`src/rtl/pong_pkg.sv`:
```
// Shared types and constants for the Pong game controller: state encoding,
// keypad keycodes and winner encodings.
package pong_pkg;

  typedef enum logic [2:0] {
    IDLE  = 3'd0,
    SERVE = 3'd1,
    PLAY  = 3'd2,
    POINT = 3'd3,
    OVER  = 3'd4
  } state_e;

  localparam logic [4:0] KEY_UP    = 5'd2;
  localparam logic [4:0] KEY_DOWN  = 5'd8;
  localparam logic [4:0] KEY_START = 5'd5;

  localparam logic [1:0] WIN_NONE = 2'b00;
  localparam logic [1:0] WIN_P1   = 2'b01;
  localparam logic [1:0] WIN_P2   = 2'b10;

endpackage

```
`src/rtl/key_cmd_decode.sv`:
```
// Per-player keypad decoder: paddle up/down levels and a start request that
// fires only on the rising edge of the key-held flag.
module key_cmd_decode
  import pong_pkg::*;
(
  input  logic       clk,
  input  logic       rst,
  input  logic       flag_i,
  input  logic [4:0] keys_i,
  output logic       up_o,
  output logic       dn_o,
  output logic       start_o
);

  logic flag_q;

  always_ff @(posedge clk) begin
    if (rst) flag_q <= 1'b0;
    else     flag_q <= flag_i;
  end

  assign up_o    = flag_i && (keys_i == KEY_UP);
  assign dn_o    = flag_i && (keys_i == KEY_DOWN);
  assign start_o = flag_i && !flag_q && (keys_i == KEY_START);

endmodule

```
`src/rtl/pong_game_ctrl.sv`:
```
// Pong game sequencer: idle/serve/play/point/over phases, score keeping,
// ball enable/recentre and paddle commands. All outputs are registered.
module pong_game_ctrl
  import pong_pkg::*;
#(
  parameter int SCORE_W      = 4,
  parameter int WIN_SCORE    = 9,
  parameter int SERVE_FRAMES = 60,
  parameter int POINT_FRAMES = 30
) (
  input  logic               clk,
  input  logic               rst,
  input  logic               frame_tick,
  input  logic [4:0]         keys_1,
  input  logic               flag_1,
  input  logic [4:0]         keys_2,
  input  logic               flag_2,
  input  logic               miss_l,
  input  logic               miss_r,
  output logic               ball_run,
  output logic               ball_reset,
  output logic               serve_dir,
  output logic [1:0]         p1_move,
  output logic [1:0]         p2_move,
  output logic [SCORE_W-1:0] score_1,
  output logic [SCORE_W-1:0] score_2,
  output logic [2:0]         state_o,
  output logic [1:0]         winner
);

  localparam int FRAMES_MAX = (SERVE_FRAMES > POINT_FRAMES) ? SERVE_FRAMES : POINT_FRAMES;
  localparam int CNT_W      = (FRAMES_MAX > 1) ? $clog2(FRAMES_MAX) : 1;
  localparam logic [CNT_W-1:0]   SERVE_LAST = CNT_W'(SERVE_FRAMES - 1);
  localparam logic [CNT_W-1:0]   POINT_LAST = CNT_W'(POINT_FRAMES - 1);
  localparam logic [SCORE_W-1:0] WIN_S      = SCORE_W'(WIN_SCORE);

  function automatic logic [SCORE_W-1:0] sat_inc(input logic [SCORE_W-1:0] v);
    if (v >= WIN_S) return WIN_S;
    return v + 1'b1;
  endfunction

  logic up1, dn1, st1, up2, dn2, st2;

  key_cmd_decode u_key1 (
    .clk(clk), .rst(rst), .flag_i(flag_1), .keys_i(keys_1),
    .up_o(up1), .dn_o(dn1), .start_o(st1)
  );

  key_cmd_decode u_key2 (
    .clk(clk), .rst(rst), .flag_i(flag_2), .keys_i(keys_2),
    .up_o(up2), .dn_o(dn2), .start_o(st2)
  );

  state_e               state_q, state_d;
  logic [CNT_W-1:0]     cnt_q, cnt_d;
  logic [SCORE_W-1:0]   score1_q, score1_d, score2_q, score2_d;
  logic                 dir_q, dir_d;
  logic [1:0]           winner_q, winner_d;
  logic                 reset_d, reset_q, run_q;
  logic [1:0]           p1_q, p2_q;
  logic                 start_any, move_en;

  assign start_any = st1 || st2;
  assign move_en   = (state_q == SERVE) || (state_q == PLAY);

  always_comb begin
    state_d  = state_q;
    cnt_d    = cnt_q;
    score1_d = score1_q;
    score2_d = score2_q;
    dir_d    = dir_q;
    winner_d = winner_q;
    reset_d  = 1'b0;
    case (state_q)
      IDLE: begin
        if (start_any) begin
          state_d = SERVE;
          reset_d = 1'b1;
          dir_d   = 1'b0;
        end
      end
      SERVE: begin
        if (frame_tick) begin
          if (cnt_q == SERVE_LAST) state_d = PLAY;
          else                     cnt_d   = cnt_q + 1'b1;
        end
      end
      PLAY: begin
        // A simultaneous double miss is a dead ball: no score, serve unchanged.
        if (miss_l && miss_r) begin
          state_d = POINT;
        end else if (miss_l) begin
          score2_d = sat_inc(score2_q);
          dir_d    = 1'b0;
          state_d  = POINT;
        end else if (miss_r) begin
          score1_d = sat_inc(score1_q);
          dir_d    = 1'b1;
          state_d  = POINT;
        end
      end
      POINT: begin
        if (frame_tick) begin
          if (cnt_q == POINT_LAST) begin
            if (score1_q == WIN_S) begin
              winner_d = WIN_P1;
              state_d  = OVER;
            end else if (score2_q == WIN_S) begin
              winner_d = WIN_P2;
              state_d  = OVER;
            end else begin
              state_d = SERVE;
              reset_d = 1'b1;
            end
          end else begin
            cnt_d = cnt_q + 1'b1;
          end
        end
      end
      OVER: begin
        if (start_any) begin
          score1_d = '0;
          score2_d = '0;
          winner_d = WIN_NONE;
          reset_d  = 1'b1;
          state_d  = SERVE;
        end
      end
      default: state_d = IDLE;
    endcase
    if (state_d != state_q) cnt_d = '0;
  end

  always_ff @(posedge clk) begin
    if (rst) begin
      state_q  <= IDLE;
      cnt_q    <= '0;
      score1_q <= '0;
      score2_q <= '0;
      dir_q    <= 1'b0;
      winner_q <= WIN_NONE;
      reset_q  <= 1'b0;
      run_q    <= 1'b0;
      p1_q     <= 2'b00;
      p2_q     <= 2'b00;
    end else begin
      state_q  <= state_d;
      cnt_q    <= cnt_d;
      score1_q <= score1_d;
      score2_q <= score2_d;
      dir_q    <= dir_d;
      winner_q <= winner_d;
      reset_q  <= reset_d;
      // Ball enable tracks the state being entered so it lines up with state_o.
      run_q    <= (state_d == PLAY);
      p1_q     <= move_en ? {up1, dn1} : 2'b00;
      p2_q     <= move_en ? {up2, dn2} : 2'b00;
    end
  end

  assign ball_run   = run_q;
  assign ball_reset = reset_q;
  assign serve_dir  = dir_q;
  assign p1_move    = p1_q;
  assign p2_move    = p2_q;
  assign score_1    = score1_q;
  assign score_2    = score2_q;
  assign state_o    = state_q;
  assign winner     = winner_q;

endmodule

```
`config.mk`:
```
export PLATFORM = asap7
export DESIGN_NAME = pong_game_ctrl
export DESIGN_NICKNAME = d
export VERILOG_FILES = /design/src/rtl/pong_pkg.sv /design/src/rtl/key_cmd_decode.sv /design/src/rtl/pong_game_ctrl.sv
export SDC_FILE = /design/constraint.sdc
export NUM_CORES = 1
export LEC_CHECK = 0
export ABC_AREA = 1
export BUFFER_PORTS_ARGS = -buffer_cell BUFx2_ASAP7_75t_R
export CAP_MARGIN = 20
export CORE_ASPECT_RATIO = 0.7
export CORE_MARGIN = 1
export CORE_UTILIZATION = 40
export CORNER = TC
export DETAILED_ROUTE_END_ITERATION = 12
export PLACE_DENSITY_LB_ADDON = 0.3
export SYNTH_ARGS = -nofsm -noshare
export SYNTH_HDL_FRONTEND = slang
export SYNTH_SLANG_ARGS = --single-unit
```
`constraint.sdc`:
```
# times in ps, capacitances in fF
create_clock -name clk -period 560 [get_ports clk]
set_input_delay 28 -clock clk [delete_from_list [all_inputs] [get_ports clk]]
set_output_delay 28 -clock clk [all_outputs]
set_load 5 [all_outputs]
```
`asap7_excerpts/config.mk`:
```
# Excerpt of asap7/config.mk
# The design's config.mk overrides what is set with ?=.
export DONT_USE_CELLS          = *x1p*_ASAP7* *xp*_ASAP7*
export DONT_USE_CELLS          += SDF* ICG*
export IO_PLACER_H             ?= M4
export IO_PLACER_V             ?= M5
export MIN_ROUTING_LAYER       ?= M2
export MIN_CLK_ROUTING_LAYER   ?= M4
export MAX_ROUTING_LAYER       ?= M7
```
`asap7_excerpts/tech.lef`:
```
# Excerpt of asap7/lef/asap7_tech_1x_201209.lef
LAYER M1
  TYPE ROUTING ;
  DIRECTION VERTICAL ;
  PITCH 0.036 ;
  WIDTH 0.018 ;
END M1
LAYER M2
  TYPE ROUTING ;
  DIRECTION HORIZONTAL ;
  WIDTH 0.018 ;
  PITCH 0.045 0.036 ;
END M2
LAYER M3
  TYPE ROUTING ;
  DIRECTION VERTICAL ;
  PITCH 0.036 ;
  WIDTH 0.018 ;
END M3
LAYER M4
  TYPE ROUTING ;
  DIRECTION HORIZONTAL ;
  PITCH 0.048 ;
  WIDTH 0.024 ;
END M4
LAYER M5
  TYPE ROUTING ;
  DIRECTION VERTICAL ;
  PITCH 0.048 ;
  WIDTH 0.024 ;
END M5
LAYER M6
  TYPE ROUTING ;
  DIRECTION HORIZONTAL ;
  PITCH 0.064 ;
  WIDTH 0.032 ;
END M6
LAYER M7
  TYPE ROUTING ;
  DIRECTION VERTICAL ;
  PITCH 0.064 ;
  WIDTH 0.032 ;
  TYPE ROUTING ;
  DIRECTION VERTICAL ;
END M7
# Excerpt of asap7/lef/asap7sc7p5t_28_R_1x_220121a.lef
SITE asap7sc7p5t
  CLASS CORE ;
  SIZE 0.054 BY 0.270 ;
END asap7sc7p5t
```
`asap7_excerpts/setRC.tcl`:
```
# Excerpt of asap7/setRC.tcl
# Resistance in kohm and capacitance in fF, per um of wire. Final timing uses extracted values instead.
set_layer_rc -layer M2 -resistance 4.62311E-02 -capacitance 1.84542E-01
set_layer_rc -layer M3 -resistance 3.63251E-02 -capacitance 1.53955E-01
set_layer_rc -layer M4 -resistance 2.03083E-02 -capacitance 1.89434E-01
set_layer_rc -layer M5 -resistance 1.93005E-02 -capacitance 1.71593E-01
set_layer_rc -layer M6 -resistance 1.18619E-02 -capacitance 1.76146E-01
set_layer_rc -layer M7 -resistance 1.25311E-02 -capacitance 1.47030E-01
set_wire_rc -signal -resistance 3.23151E-02 -capacitance 1.73323E-01
set_wire_rc -clock -resistance 5.13971E-02 -capacitance 1.44549E-01
```
`asap7_excerpts/cells.lib`:
```
/* An excerpt, not the whole library; the values are those that the flow read. Cells: for some kinds
   of gate, the type with the most total area after synthesis of run 1. Some cells of the worst
   setup path after synthesis of run 1 are included. Some of that path's arcs have their delay
   table, in full. Units and nominal conditions, the same in each file, are given once. Other cells,
   attributes and tables are omitted. */
/* asap7/lib/NLDM/asap7sc7p5t_INVBUF_RVT_TT_nldm_220122.lib.gz */
library (asap7sc7p5t_INVBUF_RVT_TT_nldm_211120) {
  delay_model : table_lookup;
  capacitive_load_unit (1,ff);
  leakage_power_unit : "1pW";
  time_unit : "1ps";
  voltage_unit : "1V";
  nom_temperature : 25;
  nom_voltage : 0.7;
  operating_conditions (PVT_0P7V_25C) {
    process : 1;
    temperature : 25;
    voltage : 0.7;
  }
  lu_table_template (delay_template_7x7_x1) {
    variable_1 : input_net_transition;
    variable_2 : total_output_net_capacitance;
  }
  cell (BUFx6f_ASAP7_75t_R) {
    area : 0.1458;
    pin (Y) {
      direction : output;
      function : "A";
      max_capacitance : 184.32;
      timing () {
        related_pin : "A";
        timing_sense : positive_unate;
        timing_type : combinational;
        cell_rise (delay_template_7x7_x1) {
          index_1 ("5, 10, 20, 40, 80, 160, 320");
          index_2 ("2.88, 5.76, 11.52, 23.04, 46.08, 92.16, 184.32");
          values ( \
            "14.6889, 17.1104, 21.3629, 29.3102, 44.8283, 75.684, 137.297", \
            "16.4199, 18.8364, 23.095, 31.0416, 46.5694, 77.4367, 139.047", \
            "19.7255, 22.1322, 26.3731, 34.3126, 49.7557, 80.5637, 142.182", \
            "24.7103, 27.1907, 31.4782, 39.4574, 54.9336, 85.8037, 147.427", \
            "31.5073, 34.1041, 38.4662, 46.4557, 61.9693, 92.7839, 154.335", \
            "40.4254, 43.3018, 47.886, 55.9021, 71.342, 102.21, 164.215", \
            "51.7087, 55.0676, 60.1395, 68.4044, 83.7605, 114.497, 176.085" \
          );
        }
      }
    }
    pin (A) {
      direction : input;
      capacitance : 1.20287;
    }
  }
}
/* asap7/lib/NLDM/asap7sc7p5t_OA_RVT_TT_nldm_211120.lib.gz */
library (asap7sc7p5t_OA_RVT_TT_nldm_211120) {
  cell (OAI21x1_ASAP7_75t_R) {
    area : 0.11664;
    leakage_power () {
      value : 140.085;
    }
    pin (Y) {
      direction : output;
      function : "(!A1 * !A2) + (!B)";
      max_capacitance : 46.08;
    }
    pin (A1) {
      direction : input;
      capacitance : 1.1124;
    }
    pin (A2) {
      direction : input;
      capacitance : 0.952497;
    }
    pin (B) {
      direction : input;
      capacitance : 1.25069;
    }
  }
}
/* asap7/lib/NLDM/asap7sc7p5t_SEQ_RVT_TT_nldm_220123.lib */
library (asap7sc7p5t_SEQ_RVT_TT_nldm_220123) {
  cell (DFFHQNx1_ASAP7_75t_R) {
    area : 0.2916;
    leakage_power () {
      value : 229.737;
    }
    pin (QN) {
      direction : output;
      function : "IQN";
      max_capacitance : 46.08;
    }
    pin (CLK) {
      direction : input;
      capacitance : 0.474736;
    }
    pin (D) {
      direction : input;
      capacitance : 0.558822;
    }
    ff (IQN,IQNN) {
      clocked_on : "CLK";
      next_state : "!D";
    }
  }
}
/* asap7/lib/NLDM/asap7sc7p5t_SIMPLE_RVT_TT_nldm_211120.lib.gz */
library (asap7sc7p5t_SIMPLE_RVT_TT_nldm_211120) {
  lu_table_template (delay_template_7x7_x1) {
    variable_1 : input_net_transition;
    variable_2 : total_output_net_capacitance;
  }
  cell (NAND2x1_ASAP7_75t_R) {
    area : 0.08748;
    leakage_power () {
      value : 91.2355;
    }
    pin (Y) {
      direction : output;
      function : "(!A) + (!B)";
      max_capacitance : 46.08;
    }
    pin (A) {
      direction : input;
      capacitance : 0.990183;
    }
    pin (B) {
      direction : input;
      capacitance : 0.990331;
    }
  }
  cell (NAND3x1_ASAP7_75t_R) {
    area : 0.16038;
    pin (Y) {
      direction : output;
      function : "(!A) + (!B) + (!C)";
      max_capacitance : 46.08;
      timing () {
        related_pin : "A";
        timing_sense : negative_unate;
        timing_type : combinational;
        cell_fall (delay_template_7x7_x1) {
          index_1 ("5, 10, 20, 40, 80, 160, 320");
          index_2 ("0.72, 1.44, 2.88, 5.76, 11.52, 23.04, 46.08");
          values ( \
            "7.00636, 9.10444, 13.1814, 21.2321, 37.3035, 69.4216, 133.634", \
            "8.51117, 10.5822, 14.6369, 22.7354, 38.8542, 70.974, 135.207", \
            "10.548, 13.2876, 17.7969, 25.8329, 41.9126, 73.9065, 138.127", \
            "13.0771, 16.8545, 22.8364, 32.2364, 48.2353, 80.3468, 144.316", \
            "15.7842, 20.8201, 29.0211, 41.6064, 60.9784, 93.1158, 156.771", \
            "18.0576, 25.0637, 36.195, 53.3133, 79.241, 117.729, 181.637", \
            "19.0048, 28.351, 43.2832, 66.4655, 101.282, 153.941, 232.671" \
          );
        }
      }
    }
    pin (A) {
      direction : input;
      capacitance : 1.29358;
    }
    pin (B) {
      direction : input;
      capacitance : 1.26033;
    }
    pin (C) {
      direction : input;
      capacitance : 1.208;
    }
  }
  cell (NOR2x1_ASAP7_75t_R) {
    area : 0.08748;
    leakage_power () {
      value : 82.0628;
    }
    pin (Y) {
      direction : output;
      function : "(!A * !B)";
      max_capacitance : 46.08;
    }
    pin (A) {
      direction : input;
      capacitance : 1.00136;
    }
    pin (B) {
      direction : input;
      capacitance : 1.01718;
    }
  }
  cell (NOR3x1_ASAP7_75t_R) {
    area : 0.16038;
    pin (Y) {
      direction : output;
      function : "(!A * !B * !C)";
      max_capacitance : 46.08;
      timing () {
        related_pin : "C";
        timing_sense : negative_unate;
        timing_type : combinational;
        cell_rise (delay_template_7x7_x1) {
          index_1 ("5, 10, 20, 40, 80, 160, 320");
          index_2 ("0.72, 1.44, 2.88, 5.76, 11.52, 23.04, 46.08");
          values ( \
            "12.0321, 14.9202, 20.6412, 31.9826, 54.6445, 99.9219, 190.471", \
            "13.4877, 16.3987, 22.1315, 33.496, 56.1816, 101.453, 191.986", \
            "15.7965, 18.8082, 24.5645, 35.9626, 58.6517, 103.944, 194.475", \
            "18.843, 22.2497, 28.55, 40.202, 62.868, 108.166, 198.748", \
            "22.5935, 26.7052, 34.0624, 47.1156, 70.664, 116.181, 206.668", \
            "26.2197, 31.7425, 41.047, 56.7004, 83.5172, 131.497, 222.119", \
            "27.927, 35.6728, 48.6768, 69.0319, 101.833, 156.705, 252.685" \
          );
        }
      }
    }
    pin (A) {
      direction : input;
      capacitance : 1.31584;
    }
    pin (B) {
      direction : input;
      capacitance : 1.27821;
    }
    pin (C) {
      direction : input;
      capacitance : 1.2352;
    }
  }
}
```
**After elaboration in Yosys (flattened, before gate mapping)**

Index checks and enable logic that the tools add are counted.

- Logic and storage cells: 127
- Flip-flop bits (word level): 28
- Output and inout bits: 20

- Mux-type cells: 54
- Bitwise gates (word level): 1
- Add/subtract/negate cells: 3
- Equal/unequal tests: 29
- Reductions and logical operators: 26
- Magnitude comparators: 2

Operators by type and width:

| kind | number |
|---|---|
| $mux W4 | 10 |
| $mux W3 | 10 |
| $mux W6 | 4 |
| $ne A2 B2 Y1 const B | 11 |
| $mux W1 | 18 |
| $pmux W4 S2 | 2 |
| $reduce_and A5 Y1 | 3 |
| $pmux W3 S4 | 1 |
| $pmux W6 S2 | 1 |
| $eq A5 B2 Y1 const B | 2 |
| $eq A5 B3 Y1 const B | 2 |
| $eq A5 B4 Y1 const B | 2 |
| $mux W2 | 5 |
| $eq A3 B2 Y1 const B | 3 |
| $logic_and A1 B1 Y1 | 9 |
| $add A4 B1 Y4 const B | 2 |
| $eq A4 B4 Y1 const B | 2 |
| $ge A4 B4 Y1 const B | 2 |
| $reduce_and A4 Y1 | 2 |
| $reduce_bool A2 Y1 | 4 |
| $add A6 B1 Y6 const B | 1 |
| $eq A6 B5 Y1 const B | 1 |
| $eq A6 B6 Y1 const B | 1 |
| $ne A3 B3 Y1 const B | 2 |
| other kinds (10) | 15 |

**Logic depth before layout (Yosys ltp)**

Gate-level depths: netlist of run 1.

- Word-level depth: 11
- Mapped depth: 11
- Mapped depth without buffers: 10

**Modules after synthesis**

From an unflattened synthesis of run 1, not the netlist that was laid out.

- Cell total of the unflattened synthesis: 247
- Area, all modules: 30.210 um^2

Modules (own cells, without submodules):

| module | area an instance (um^2) | cells each | times used |
|---|---|---|---|
| pong_game_ctrl | 25.748 | 213 | 1 |
| key_cmd_decode | 2.231 | 17 | 2 |

**Worst setup path after synthesis of run 1**

Ideal clock, no wire load.

- Path type: reg2reg
- Start: register state_q[0] (netlist: state_o[0])
- End: register cnt_q[4]
- Slack: 279.8 ps
- Cell stages (with the launch flop): 10
- Required time: 539.2 ps
- Setup time: 20.8 ps
- Arrival time: 259.4 ps
- Cells stage by stage: DFFHQNx1 INVx4 AND3x2 NAND3x1 INVx2 OR2x2 BUFx6f AND2x2 NOR2x1 NOR3x1

- Word-level cells in the longest chain between the ends: 6

Ends and longest elaborated chain:

| element | RTL line | source |
|---|---|---|
| start, declared | pong_game_ctrl.sv:54 | `state_e state_q, state_d;` |
| start signal, assigned | pong_game_ctrl.sv:147 | `state_q <= state_d;` |
| $mux W3 | pong_game_ctrl.sv:96 | `end else if (miss_r) begin` |
| $mux W3 | pong_game_ctrl.sv:92 | `end else if (miss_l) begin` |
| $mux W3 | pong_game_ctrl.sv:90 | `if (miss_l && miss_r) begin` |
| $pmux W3 S4 | pong_game_ctrl.sv:74 | `case (state_q)` |
| $ne A3 B3 Y1 | pong_game_ctrl.sv:131 | `if (state_d != state_q) cnt_d = '0;` |
| $reduce_or A2 Y1 (no source line) | - |  |
| end signal, assigned | pong_game_ctrl.sv:148 | `cnt_q <= cnt_d;` |
| end, declared | pong_game_ctrl.sv:55 | `logic [CNT_W-1:0] cnt_q, cnt_d;` |

Parallel ways exist; a longest one is shown, timed or not.
A chain may end at the register's enable or synchronous reset.

**Worst setup path in the final report of run 1**

- Start: register state_q[1] (netlist: state_o[1])
- End: register score1_q[1] (netlist: score_1[1])

- Word-level cells in the longest chain between the ends: 3

Ends and longest elaborated chain:

| element | RTL line | source |
|---|---|---|
| $eq A3 B2 Y1 / $eq A3 B3 Y1 (equally long branches) | pong_game_ctrl.sv:74 |  |
| $ne A2 B2 Y1 (no source line) / $reduce_bool A2 Y1 (equally long branches) | - |  |
| $reduce_and A5 Y1 (no source line) | - |  |
| end signal, assigned | pong_game_ctrl.sv:149 | `score1_q <= score1_d;` |
| end, declared | pong_game_ctrl.sv:56 | `logic [SCORE_W-1:0] score1_q, score1_d, score2_q, score2_d;` |

Parallel ways exist; a longest one is shown, timed or not.

**Cells and area after synthesis of run 1, for the excerpt's cell types**

Cells by type:

| cell type | number | area of all instances (um^2) |
|---|---|---|
| DFFHQNx1 | 28 | 8.165 |
| NOR2x1 | 22 | 1.925 |
| OAI21x1 | 16 | 1.866 |
| NAND2x1 | 20 | 1.750 |
| NOR3x1 | 9 | 1.443 |
| NAND3x1 | 4 | 0.642 |
| BUFx6f | 2 | 0.292 |
| other types (24) | 132 | 11.926 |
| all cells | 233 | 28.008 |

**Slew, load and delay along the worst setup path after synthesis of run 1**

Ideal clock, no wire load.

- Path type: reg2reg
- Clock arrival at the launching flip-flop: 0.0 ps

Arcs:

| cell type | arc | edge in and out | slew at the input (ps) | fanout | load capacitance (fF) | arc delay (ps) |
|---|---|---|---|---|---|---|
| DFFHQNx1 | CLK -> QN | rise -> fall | 0.0 | 5 | 6.04 | 70.6 |
| INVx4 | A -> Y | fall -> rise | 54.8 | 5 | 8.24 | 26.7 |
| AND3x2 | A -> Y | rise -> rise | 31.3 | 3 | 2.94 | 38.6 |
| NAND3x1 | A -> Y | rise -> fall | 21.8 | 2 | 2.14 | 15.9 |
| INVx2 | A -> Y | fall -> rise | 21.6 | 6 | 4.24 | 18.1 |
| OR2x2 | B -> Y | rise -> rise | 22.9 | 1 | 1.20 | 23.2 |
| BUFx6f | A -> Y | rise -> rise | 10.8 | 7 | 6.93 | 20.0 |
| AND2x2 | B -> Y | rise -> rise | 14.5 | 1 | 1.02 | 21.3 |
| NOR2x1 | B -> Y | rise -> fall | 10.3 | 1 | 1.24 | 10.9 |
| NOR3x1 | C -> Y | fall -> rise | 14.9 | 1 | 0.56 | 14.0 |

- Arrival time: 259.4 ps
- Required time: 539.2 ps
- Slack: 279.8 ps

==> results.py, run 1 <==
metrics = {
    "outcome": {
        "status": "complete, no violations",
    },
    "die": {
        "dieArea_um2": 108,
        "io_pins": 37,
        "die_width_um": 12.0,
        "core_area_um2": 67.1,
        "floorplan.initialDensity": 0.418,
        "fp.dieH_um": 9.00,
        "rows": 25,
    },
    "global_routing": {
        "grt_max_degree": 17,
        "globalRoute.busiestLayer": "M2",
        "m4_usage": 0.0236,
        "first_global_vias": 1769,
        "grt_util_m2": 0.149,
        "globalRoute.totalOverflow": 0,
        "global_route.usage.m3": 0.0938,
        "grt_pass1_wl_um": 803,
        "grtUsageTotal": 0.0565,
    },
    "clock_tree": {
        "numClockSinks": 28,
        "cts_buffers": 3,
        "post_cts_resize_count": 0,
        "clockBufferDepth": 2,
        "clk_root_buffer_cell": "BUFx2_ASAP7_75t_R",
        "cts_max_level": 1,
        "worst_setup_hold_path_clk_slew_ps": 50,
        "cts_tree": "done",
        "insertion_delay_ps": 53,
    },
    "logic_synthesis": {
        "synth.most_common_cell": "INVx1_ASAP7_75t_R",
        "synthesis.instances": 233,
        "ys_seq_elements": 28,
        "asyncSetResetFlopFracSynth": 0,
        "largest_family_of_logic_cells_by_synthesized_area": "simple AND/OR/NAND/NOR gates",
        "xor_xnor_cell_area_share_of_the_yosys_netlist": 0.0463,
        "netlist_top_cells_area": "DFFHQNx1_ASAP7_75t_R (29%), NOR2x1_ASAP7_75t_R (6.9%), OAI21x1_ASAP7_75t_R (6.7%)",
        "yosys.area_share.simple": 0.373,
        "post_synth_fa_ha_maj_area_fraction": 0,
        "postSynthNetCount": 250,
        "postSynth.topFlopCell": "DFFHQNx1_ASAP7_75t_R",
        "yosys_warnings": 1,
        "synth-compound-area-share": 0.183,
        "cell_types_with_the_highest_counts_after_synthesis": "INVx1_ASAP7_75t_R (37), DFFHQNx1_ASAP7_75t_R (28), NOR2x1_ASAP7_75t_R (22), NAND2x1_ASAP7_75t_R (20), AND2x2_ASAP7_75t_R (17)",
        "yosys.area.top_type_share": 0.292,
        "average_cell_area_after_synthesis_um2": 0.120,
        "synth_cell_type_count": 31,
        "synth_top_area_cell": "DFFHQNx1_ASAP7_75t_R",
        "synthesis.area_um2": 28.0,
        "synth-seq-area-share": 0.292,
    },
    "run": {
        "drv_cap": 0,
    },
    "power": {
        "cellLeakagePower_nw": 31.2,
        "powerDensity_mw_per_mm2": 2890,
        "irDropWorstVdd_uv": 999,
        "portion_of_total_power_attributed_to_combinational_logic": 0.105,
        "p_sw_frac": 0.260,
        "internal_power_uw": 69.3,
        "power.net_switching_uw": 24.4,
        "power.sequential.fraction": 0.631,
        "share_clk_of_total_power": 0.265,
        "power_uw": 93.6,
    },
    "worst_hold_path": {
        "timing.hold.worst.class": "in2reg",
    },
    "critical_path": {
        "worst_ep_required_time_ps": 598,
        "crit_path_start": "state_o[1]$_SDFF_PP0_",
        "worst-endpoint-arrival_ps": 341,
        "rr_startpoint": "state_o[1]$_SDFF_PP0_",
        "critPathLaunchType": "flip-flop",
        "crit_fanout": 8,
        "critical_path_capture_point_type": "flip-flop",
        "r2r_cells": 7,
        "critical_path.endpoint": "score_1[1]$_SDFFE_PP0P_",
        "critical_path_class": "reg2reg",
        "timing.reg2reg.setup_slack_ps": 257,
        "timing.rr.end": "score_1[1]$_SDFFE_PP0P_",
    },
    "detailed_routing": {
        "drt.antenna.violating_nets": 0,
        "route.vias.total": 1926,
        "drt_first_pass_iters": 3,
        "drt_drc_violations_left": 0,
        "drt-wirelength-per-cell_um": 1.48,
        "avgViaCountPerCell": 5.87,
        "drt-initial-drc-count": 35,
        "postRouteWirelength_um": 484,
    },
    "timing": {
        "fin_hold_ws_ps": 4.01,
        "fin_worst_setup_slack_ps": 257,
        "setup-tns-final_ps": 0,
        "finalSetupViolCount": 0,
        "grt_setup_unrepaired": "no",
        "timing.final.max_slew_violations": 0,
        "max_slew.worst_pin.slew_ps": 110,
        "final_min_period_over_clock_period": 0.540,
        "timing.final.hold_violations": 0,
        "fmax_mhz": 3300,
        "slew-limit-headroom": 0.656,
        "final_period_minus_worst_setup_slack_ps": 303,
        "clock-skew-final_ps": 5.46,
    },
    "placement": {
        "placed_cell_area_um2": 31.3,
        "dp_worst_setup_slack_ps": 266,
        "port_buffers": 36,
        "placed_cells_incl_taps": 313,
        "detailed_place_hpwl_um": 394,
        "final_estimated_routing_congestion_in_global_placement": 0.532,
    },
    "cells_and_area": {
        "nets": 296,
        "finalCoreUtilization": 0.483,
        "num_antenna_cells": 0,
        "postLayoutCellArea_um2": 32.4,
        "area_delta_synth_final_pct": 15.7,
        "post_route_cells_drive_above_1_share": 0.363,
        "final_cells": 328,
    },
}
## sequential cells by signal, indices dropped and copies added (netlist names)
| name | cells |
|---|---|
| cnt_q | 6 |
| score_1 | 4 |
| score_2 | 4 |
| state_o | 3 |
| p1_move | 2 |
| p2_move | 2 |
| winner | 2 |
| ball_reset | 1 |
| ball_run | 1 |
| serve_dir | 1 |
| u_key1.flag_q | 1 |
| u_key2.flag_q | 1 |
## what timing repair did
item	4_1_cts	5_1_grt
hold buffers	10	1
setup buffers	0	0
hold endpoints to repair	12	1
## placed cells by master (no fill, tap or decap)
master	instances
BUFx2_ASAP7_75t_R	50
INVx1_ASAP7_75t_R	37
DFFHQNx1_ASAP7_75t_R	28
NOR2x1_ASAP7_75t_R	22
NAND2x1_ASAP7_75t_R	20
AND2x2_ASAP7_75t_R	17
OAI21x1_ASAP7_75t_R	16
AOI21x1_ASAP7_75t_R	12
NOR3x1_ASAP7_75t_R	9
AND3x1_ASAP7_75t_R	9
OA21x2_ASAP7_75t_R	9
XOR2x2_ASAP7_75t_R	7
AO21x1_ASAP7_75t_R	7
INVx2_ASAP7_75t_R	6
OR3x1_ASAP7_75t_R	6
NAND3x1_ASAP7_75t_R	4
AND4x1_ASAP7_75t_R	4
NOR2x2_ASAP7_75t_R	3
AND3x4_ASAP7_75t_R	2
INVx8_ASAP7_75t_R	1
INVx4_ASAP7_75t_R	1
NAND3x2_ASAP7_75t_R	1
AOI22x1_ASAP7_75t_R	1
AND3x2_ASAP7_75t_R	1
AOI211x1_ASAP7_75t_R	1
NAND2x2_ASAP7_75t_R	1
OR2x2_ASAP7_75t_R	1
XNOR2x1_ASAP7_75t_R	1
INVx3_ASAP7_75t_R	1
## area by class of cell
type,count,area (um^2)
clock inverters,1,0.0729
inverters,45,2.20
clock buffers,3,0.219
fillers,333,34.7
flip-flops and latches,28,8.16
multi-input cells,154,16.9
well taps,50,1.46
repair buffers,47,3.43
## cells by family after synthesis
logic type,after synthesis
XOR/XNOR,8
flip-flops,28
AO/OA/AOI/OAI,46
buffers and inverters,51
AND/OR/NAND/NOR,100
## layer usage
layer | up-vias | routed length [um]
M7 | - | 0
M6 | 0 | 0
M5 | 0 | 11
M4 | 16 | 37
M3 | 82 | 194
M2 | 1005 | 240
M1 | 823 | -
## power by group through the flow
stage | Clock, mW | Sequential (mW) | Combinational [mW]
after global routing | 0.0265 | 0.0591 | 0.0102
after global placement | 0 | 0.0619 | 0.00876
after CTS | 0.0255 | 0.0591 | 0.00972
after detailed placement | 0 | 0.0619 | 0.00875
final | 0.0248 | 0.0591 | 0.00979
after floorplan | 0 | 0.0618 | 0.00590
## worst max-delay path: stages (launching register included)
cell,delay [ps]
DFFHQNx1_ASAP7_75t_R,102
AND3x4_ASAP7_75t_R,56
INVx2_ASAP7_75t_R,20
OA21x2_ASAP7_75t_R,42
NOR2x2_ASAP7_75t_R,27
INVx2_ASAP7_75t_R,15
NAND2x1_ASAP7_75t_R,11
AOI21x1_ASAP7_75t_R,12
## worst min-delay path by stage
stage	cells past startpoint	from	slack, ps	end
after global routing	3	keys_2[1]	2	p2_move[1]$_SDFF_PP0_
after floorplan	1	keys_1[3]	31	p1_move[0]$_SDFF_PP0_
after CTS	3	keys_1[1]	0.3	p1_move[1]$_SDFF_PP0_
final	3	keys_2[1]	4	p2_move[1]$_SDFF_PP0_
after global placement	2	keys_2[3]	50	p2_move[0]$_SDFF_PP0_
after detailed placement	2	keys_2[3]	51	p2_move[0]$_SDFF_PP0_
No activity file was read; power rests on OpenSTA's default activity.
==> inputs of run 2 (changes only) <==
clock period = 270 ps   (was 560 ps; I/O delays follow)
==> results.py, run 2 (synthesis gave the netlist of run 1 again) <==
metrics = {
    "critical_path": {
        "crit_fanout": 5,
        "critPathLaunchType": "flip-flop",
        "worst_ep_required_time_ps": 307,
        "r2r_cells": 7,
        "worst-endpoint-arrival_ps": 301,
        "critPathSlowestCell": "DFFHQNx2_ASAP7_75t_R",
        "critical-path-max-stage-delay_ps": 82,
        "crit_path_frequent_cell": "BUFx3_ASAP7_75t_R",
        "worstPathCellList": "BUFx3 > AND3x4 > INVx3 > OA21x2 > BUFx3 > OR3x1 > AOI21x1",
        "critical_path_class": "reg2reg",
        "critical_path_capture_point_type": "flip-flop",
    },
    "clock_tree": {
        "cts_max_level": 1,
        "insertion_delay_ps": 55,
        "clockBufferDepth": 2,
        "worst_setup_hold_path_clk_slew_ps": 52,
        "clk_root_buffer_cell": "BUFx2_ASAP7_75t_R",
        "numClockSinks": 28,
        "cts_buffers": 3,
        "cts_tree": "done",
    },
    "timing": {
        "slew-limit-headroom": 0.796,
        "fin_hold_ws_ps": 0.290,
        "final_min_period_over_clock_period": 0.975,
        "max_slew.worst_pin.slew_ps": 65.2,
        "clock-skew-final_ps": 7.06,
        "grt_setup_unrepaired": "no",
        "setup-tns-final_ps": 0,
        "final_period_minus_worst_setup_slack_ps": 263,
        "fmax_mhz": 3800,
        "timing.final.hold_violations": 0,
        "timing.final.max_slew_violations": 0,
        "finalSetupViolCount": 0,
    },
    "cells_and_area": {
        "largest_register": "cnt_q",
        "num_antenna_cells": 0,
        "postLayoutCellArea_um2": 35.6,
        "finalCoreUtilization": 0.531,
        "mostFrequentLayoutCell": "BUFx2_ASAP7_75t_R",
        "post_route_cells_drive_above_1_share": 0.442,
        "area_delta_synth_final_pct": 27.2,
        "nets": 328,
        "largest_reg_flops": 6,
        "final_cell_mix": "BUFx2_ASAP7_75t_R (58), INVx1_ASAP7_75t_R (37), DFFHQNx1_ASAP7_75t_R (25)",
    },
    "placement": {
        "final_estimated_routing_congestion_in_global_placement": 0.571,
        "detailed_place_hpwl_um": 415,
        "placed_cell_area_um2": 33.4,
        "port_buffers": 36,
    },
    "global_routing": {
        "grt_pass1_wl_um": 836,
        "globalRoute.totalOverflow": 0,
        "grt_util_m2": 0.156,
        "first_global_vias": 1837,
        "m4_usage": 0.0217,
        "global_route.usage.m3": 0.0997,
        "grt_max_degree": 17,
        "grtUsageTotal": 0.0600,
        "globalRoute.busiestLayer": "M2",
    },
    "power": {
        "irDropWorstVdd_uv": 2000,
        "cellLeakagePower_nw": 38.0,
        "power_uw": 199,
        "powerDensity_mw_per_mm2": 5580,
    },
    "detailed_routing": {
        "drt_first_pass_iters": 4,
        "postRouteWirelength_um": 518,
        "drt.antenna.violating_nets": 0,
        "avgViaCountPerCell": 5.58,
        "drt-wirelength-per-cell_um": 1.44,
        "drt_drc_violations_left": 0,
        "route.vias.total": 2008,
        "drt-initial-drc-count": 31,
    },
    "worst_hold_path": {
        "timing.hold.worst.class": "in2reg",
        "hold_path_depth": 3,
    },
    "die": {
        "fp.dieH_um": 9.00,
        "core_area_um2": 67.1,
        "rows": 25,
        "io_pins": 37,
        "die_width_um": 12.0,
        "floorplan.initialDensity": 0.418,
        "dieArea_um2": 108,
    },
    "run": {
        "drv_cap": 0,
    },
    "outcome": {
        "status": "complete, no violations",
    },
}
-- run 2: per-layer routing --
| layer | vias up | wire, um |
|---|---|---|
| M1 | 887 | - |
| M2 | 1010 | 259 |
| M3 | 97 | 200 |
| M4 | 14 | 45 |
| M5 | 0 | 13 |
| M6 | 0 | 0 |
| M7 | - | 0 |
-- run 2: final timing paths --
| check | slack, ps | end | start |
|---|---|---|---|
| min | 0.3 | score_1[1]$_SDFFE_PP0P_ | rst |
| min reg2reg | 63 | winner[0]$_SDFFE_PP0P_ | winner[0]$_SDFFE_PP0P_ |
| max reg2reg | 7 | score_2[0]$_SDFFE_PP0P_ | state_o[0]$_SDFF_PP0_ |
| max | 7 | score_2[0]$_SDFFE_PP0P_ | state_o[0]$_SDFF_PP0_ |
-- run 2: power by group --
part	switching (mW)	total [mW]	internal, mW
combinational	0.0127	0.0239	0.0112
sequential	0.000453	0.123	0.122
clock	0.0391	0.0523	0.0133
total	0.0522	0.199	0.147
-- run 2: worst max-delay path: cells and delay by family, from the launching register on --
family                 cells  cell delay, ps
and+or+nand+nor            2              60
AOI/OAI and AO/OA          2              41
buffers and inverters      3              61
DFF                        1              82
-- run 2: repair_timing --
item / in CTS / in global routing
hold buffers: 19 / 0
gates resized for setup: 0 / 4
endpoints found under the hold margin: 14 / 0
setup endpoints to repair: 0 / 6
setup buffers: 0 / 3
-- run 2: layout make-up --
| cell class | instances | area [um^2] |
|---|---|---|
| clock buffers | 3 | 0.219 |
| inverters | 45 | 2.22 |
| fillers | 367 | 31.4 |
| multi-input cells | 154 | 17.1 |
| flip-flops and latches | 28 | 8.21 |
| well taps | 50 | 1.46 |
| repair buffers | 79 | 6.34 |
| clock inverters | 1 | 0.0729 |
-- run 2: stage by stage --
stage                     worst slack (ps)  std cells
after floorplan                     -0.525        233
after global placement                9.56        334
after detailed placement              9.28        334
after CTS                             4.33        357
after global routing                  1.09        360
final                                 6.81        360
==> inputs of run 3 (changes only) <==
ABC_AREA = not set   (was 1)
==> results.py, run 3 <==
metrics = {
    "worst_hold_path": {
        "timing.hold.worst_endpoint": "p1_move[0]$_SDFF_PP0_",
        "min-delay-start": "keys_1[3]",
        "timing.hold.worst.class": "in2reg",
        "hold_path_depth": 4,
    },
    "logic_synthesis": {
        "synthesis.instances": 188,
        "largest_family_of_logic_cells_by_synthesized_area": "simple AND/OR/NAND/NOR gates",
        "yosys.area_share.simple": 0.307,
        "cell_types_with_the_highest_counts_after_synthesis": "INVx1_ASAP7_75t_R (31), DFFHQNx1_ASAP7_75t_R (28), NOR2x1_ASAP7_75t_R (11), OA21x2_ASAP7_75t_R (11), OR3x1_ASAP7_75t_R (10)",
        "synth_top_area_cell": "DFFHQNx1_ASAP7_75t_R",
        "yosys_warnings": 1,
        "synthesis.area_um2": 23.2,
        "asyncSetResetFlopFracSynth": 0,
        "average_cell_area_after_synthesis_um2": 0.123,
        "ys_seq_elements": 28,
        "synth-compound-area-share": 0.204,
        "synth_cell_type_count": 37,
        "postSynth.topFlopCell": "DFFHQNx1_ASAP7_75t_R",
        "synth-seq-area-share": 0.353,
        "yosys.area.top_type_share": 0.353,
        "synth.most_common_cell": "INVx1_ASAP7_75t_R",
        "postSynthNetCount": 205,
        "post_synth_fa_ha_maj_area_fraction": 0,
        "xor_xnor_cell_area_share_of_the_yosys_netlist": 0.0353,
        "netlist_top_cells_area": "DFFHQNx1_ASAP7_75t_R (35%), INVx1_ASAP7_75t_R (5.9%), OA21x2_ASAP7_75t_R (4.8%)",
    },
    "outcome": {
        "status": "finished, violations left",
        "violations": "setup timing",
    },
    "power": {
        "p_sw_frac": 0.258,
        "share_clk_of_total_power": 0.259,
        "power_uw": 201,
        "power.net_switching_uw": 51.7,
        "irDropWorstVdd_uv": 2610,
        "powerDensity_mw_per_mm2": 6300,
        "internal_power_uw": 149,
        "portion_of_total_power_attributed_to_combinational_logic": 0.128,
        "power.sequential.fraction": 0.613,
        "cellLeakagePower_nw": 35.6,
    },
    "timing": {
        "max_slew.worst_pin.slew_ps": 66.6,
        "timing.final.hold_violations": 0,
        "fin_worst_setup_slack_ps": -30.9,
        "clock-skew-final_ps": 5.64,
        "fin_hold_ws_ps": 2.93,
        "timing.final.max_slew_violations": 0,
        "final_min_period_over_clock_period": 1.11,
        "fmax_mhz": 3320,
        "setup-tns-final_ps": -198,
        "grt_setup_unrepaired": "yes",
        "slew-limit-headroom": 0.792,
        "finalSetupViolCount": 11,
        "final_period_minus_worst_setup_slack_ps": 301,
    },
    "critical_path": {
        "critPathLaunchType": "flip-flop",
        "timing.rr.end": "cnt_q[4]$_SDFFE_PP0P_",
        "timing.reg2reg.setup_slack_ps": -31,
        "crit_fanout": 6,
        "rr_startpoint": "cnt_q[0]$_SDFFE_PP0P_",
        "worst_ep_required_time_ps": 317,
        "r2r_cells": 7,
        "critical_path_capture_point_type": "flip-flop",
        "critical_path_class": "reg2reg",
        "worst-endpoint-arrival_ps": 348,
    },
    "die": {
        "rows": 23,
        "io_pins": 37,
        "core_area_um2": 56.0,
        "fp.dieH_um": 8.37,
        "die_width_um": 11.1,
        "floorplan.initialDensity": 0.413,
        "dieArea_um2": 92.8,
    },
    "global_routing": {
        "grtUsageTotal": 0.0706,
        "grt_max_degree": 17,
        "globalRoute.totalOverflow": 0,
        "first_global_vias": 1926,
        "grt_pass1_wl_um": 843,
    },
    "cells_and_area": {
        "largest_register": "cnt_q",
        "nets": 299,
        "num_antenna_cells": 0,
        "final_cells": 327,
        "postLayoutCellArea_um2": 31.9,
        "mostFrequentLayoutCell": "BUFx2_ASAP7_75t_R",
        "largest_reg_flops": 6,
        "final_cell_mix": "BUFx2_ASAP7_75t_R (62), BUFx3_ASAP7_75t_R (34), INVx1_ASAP7_75t_R (31)",
        "finalCoreUtilization": 0.570,
        "post_route_cells_drive_above_1_share": 0.527,
        "area_delta_synth_final_pct": 37.8,
    },
    "detailed_routing": {
        "drt-wirelength-per-cell_um": 1.57,
        "avgViaCountPerCell": 6.11,
        "drt-initial-drc-count": 51,
        "drt.antenna.violating_nets": 0,
        "drt_first_pass_iters": 2,
        "drt_drc_violations_left": 0,
        "postRouteWirelength_um": 512,
        "route.vias.total": 1997,
    },
    "run": {
        "drv_cap": 0,
    },
    "clock_tree": {
        "worst_setup_hold_path_clk_slew_ps": 50,
        "numClockSinks": 28,
        "cts_buffers": 3,
        "cts_tree": "done",
        "cts_max_level": 1,
        "insertion_delay_ps": 54,
        "clk_root_buffer_cell": "BUFx2_ASAP7_75t_R",
        "clockBufferDepth": 2,
    },
    "placement": {
        "placed_cell_area_um2": 29.3,
        "detailed_place_hpwl_um": 381,
        "port_buffers": 36,
        "final_estimated_routing_congestion_in_global_placement": 0.511,
        "placed_cells_incl_taps": 295,
        "dp_worst_setup_slack_ps": -32.8,
    },
}
## run 3: cell count changes after synthesis, moves of 8 or more
cell and delta:
AND2x2_ASAP7_75t_R -13, NAND2x1_ASAP7_75t_R -12, OAI21x1_ASAP7_75t_R -12, NOR2x1_ASAP7_75t_R -11, NOR3x1_ASAP7_75t_R -8
## run 3: layout make-up
type	count	area [um^2]
multi-input combinational	119	12.8
clock inverter	1	0.0729
fill	301	24.1
clock buffer	3	0.219
tap	46	1.34
sequential	28	8.19
timing repair buffer	95	7.57
inverter	35	1.74
## run 3: what timing repair did
action,CTS,global route
setup buffers,3,2
cloned,0,0
setup endpoints to repair,14,15
pin swaps,10,8
resized for setup,3,1
hold endpoints to repair,13,2
hold buffers,21,2
## run 3: worst max-delay path: stages, from the launching register on
cell,delay (ps)
DFFHQNx1_ASAP7_75t_R,76
NOR2x1_ASAP7_75t_R,25
AND5x1_ASAP7_75t_R,41
AO21x2_ASAP7_75t_R,21
NOR3x1_ASAP7_75t_R,11
OR4x2_ASAP7_75t_R,50
XNOR2x1_ASAP7_75t_R,29
AND4x2_ASAP7_75t_R,40
## run 3: kinds of logic (layout without fill, tap and decap cells)
kind of cell / Yosys count / after routing
simple gates: 71 / 71
compound gates: 43 / 43
buf+inv: 41 / 134
flops: 28 / 28
xor+xnor: 5 / 5
## run 3: worst max path at each step
stage / startpoint / endpoint
after detailed placement: cnt_q[0]$_SDFFE_PP0P_ / cnt_q[4]$_SDFFE_PP0P_
after global placement: cnt_q[0]$_SDFFE_PP0P_ / cnt_q[4]$_SDFFE_PP0P_
after floorplan: score_2[0]$_SDFFE_PP0P_ / cnt_q[4]$_SDFFE_PP0P_
after CTS: cnt_q[3]$_SDFFE_PP0P_ / cnt_q[4]$_SDFFE_PP0P_
after global routing: cnt_q[0]$_SDFFE_PP0P_ / cnt_q[4]$_SDFFE_PP0P_
final: cnt_q[0]$_SDFFE_PP0P_ / cnt_q[4]$_SDFFE_PP0P_
## run 3: power groups by stage
| stage | registers, mW | logic, mW | clock network (mW) |
|---|---|---|---|
| global placement | 0.129 | 0.0196 | 0 |
| CTS | 0.123 | 0.0249 | 0.0535 |
| floorplan | 0.128 | 0.0120 | 0 |
| finish | 0.123 | 0.0257 | 0.0520 |
| global route | 0.123 | 0.0268 | 0.0562 |
| detailed placement | 0.129 | 0.0197 | 0 |
## run 3: per-layer routing
layer | wire, um | track usage | up-vias
M1 | - | - | 833
M2 | 228 | 0.172 | 1043
M3 | 223 | 0.129 | 104
M4 | 48 | 0.0256 | 17
M5 | 12 | 0.0175 | 0
M6 | 0 | 0 | 0
M7 | 0 | 0 | -
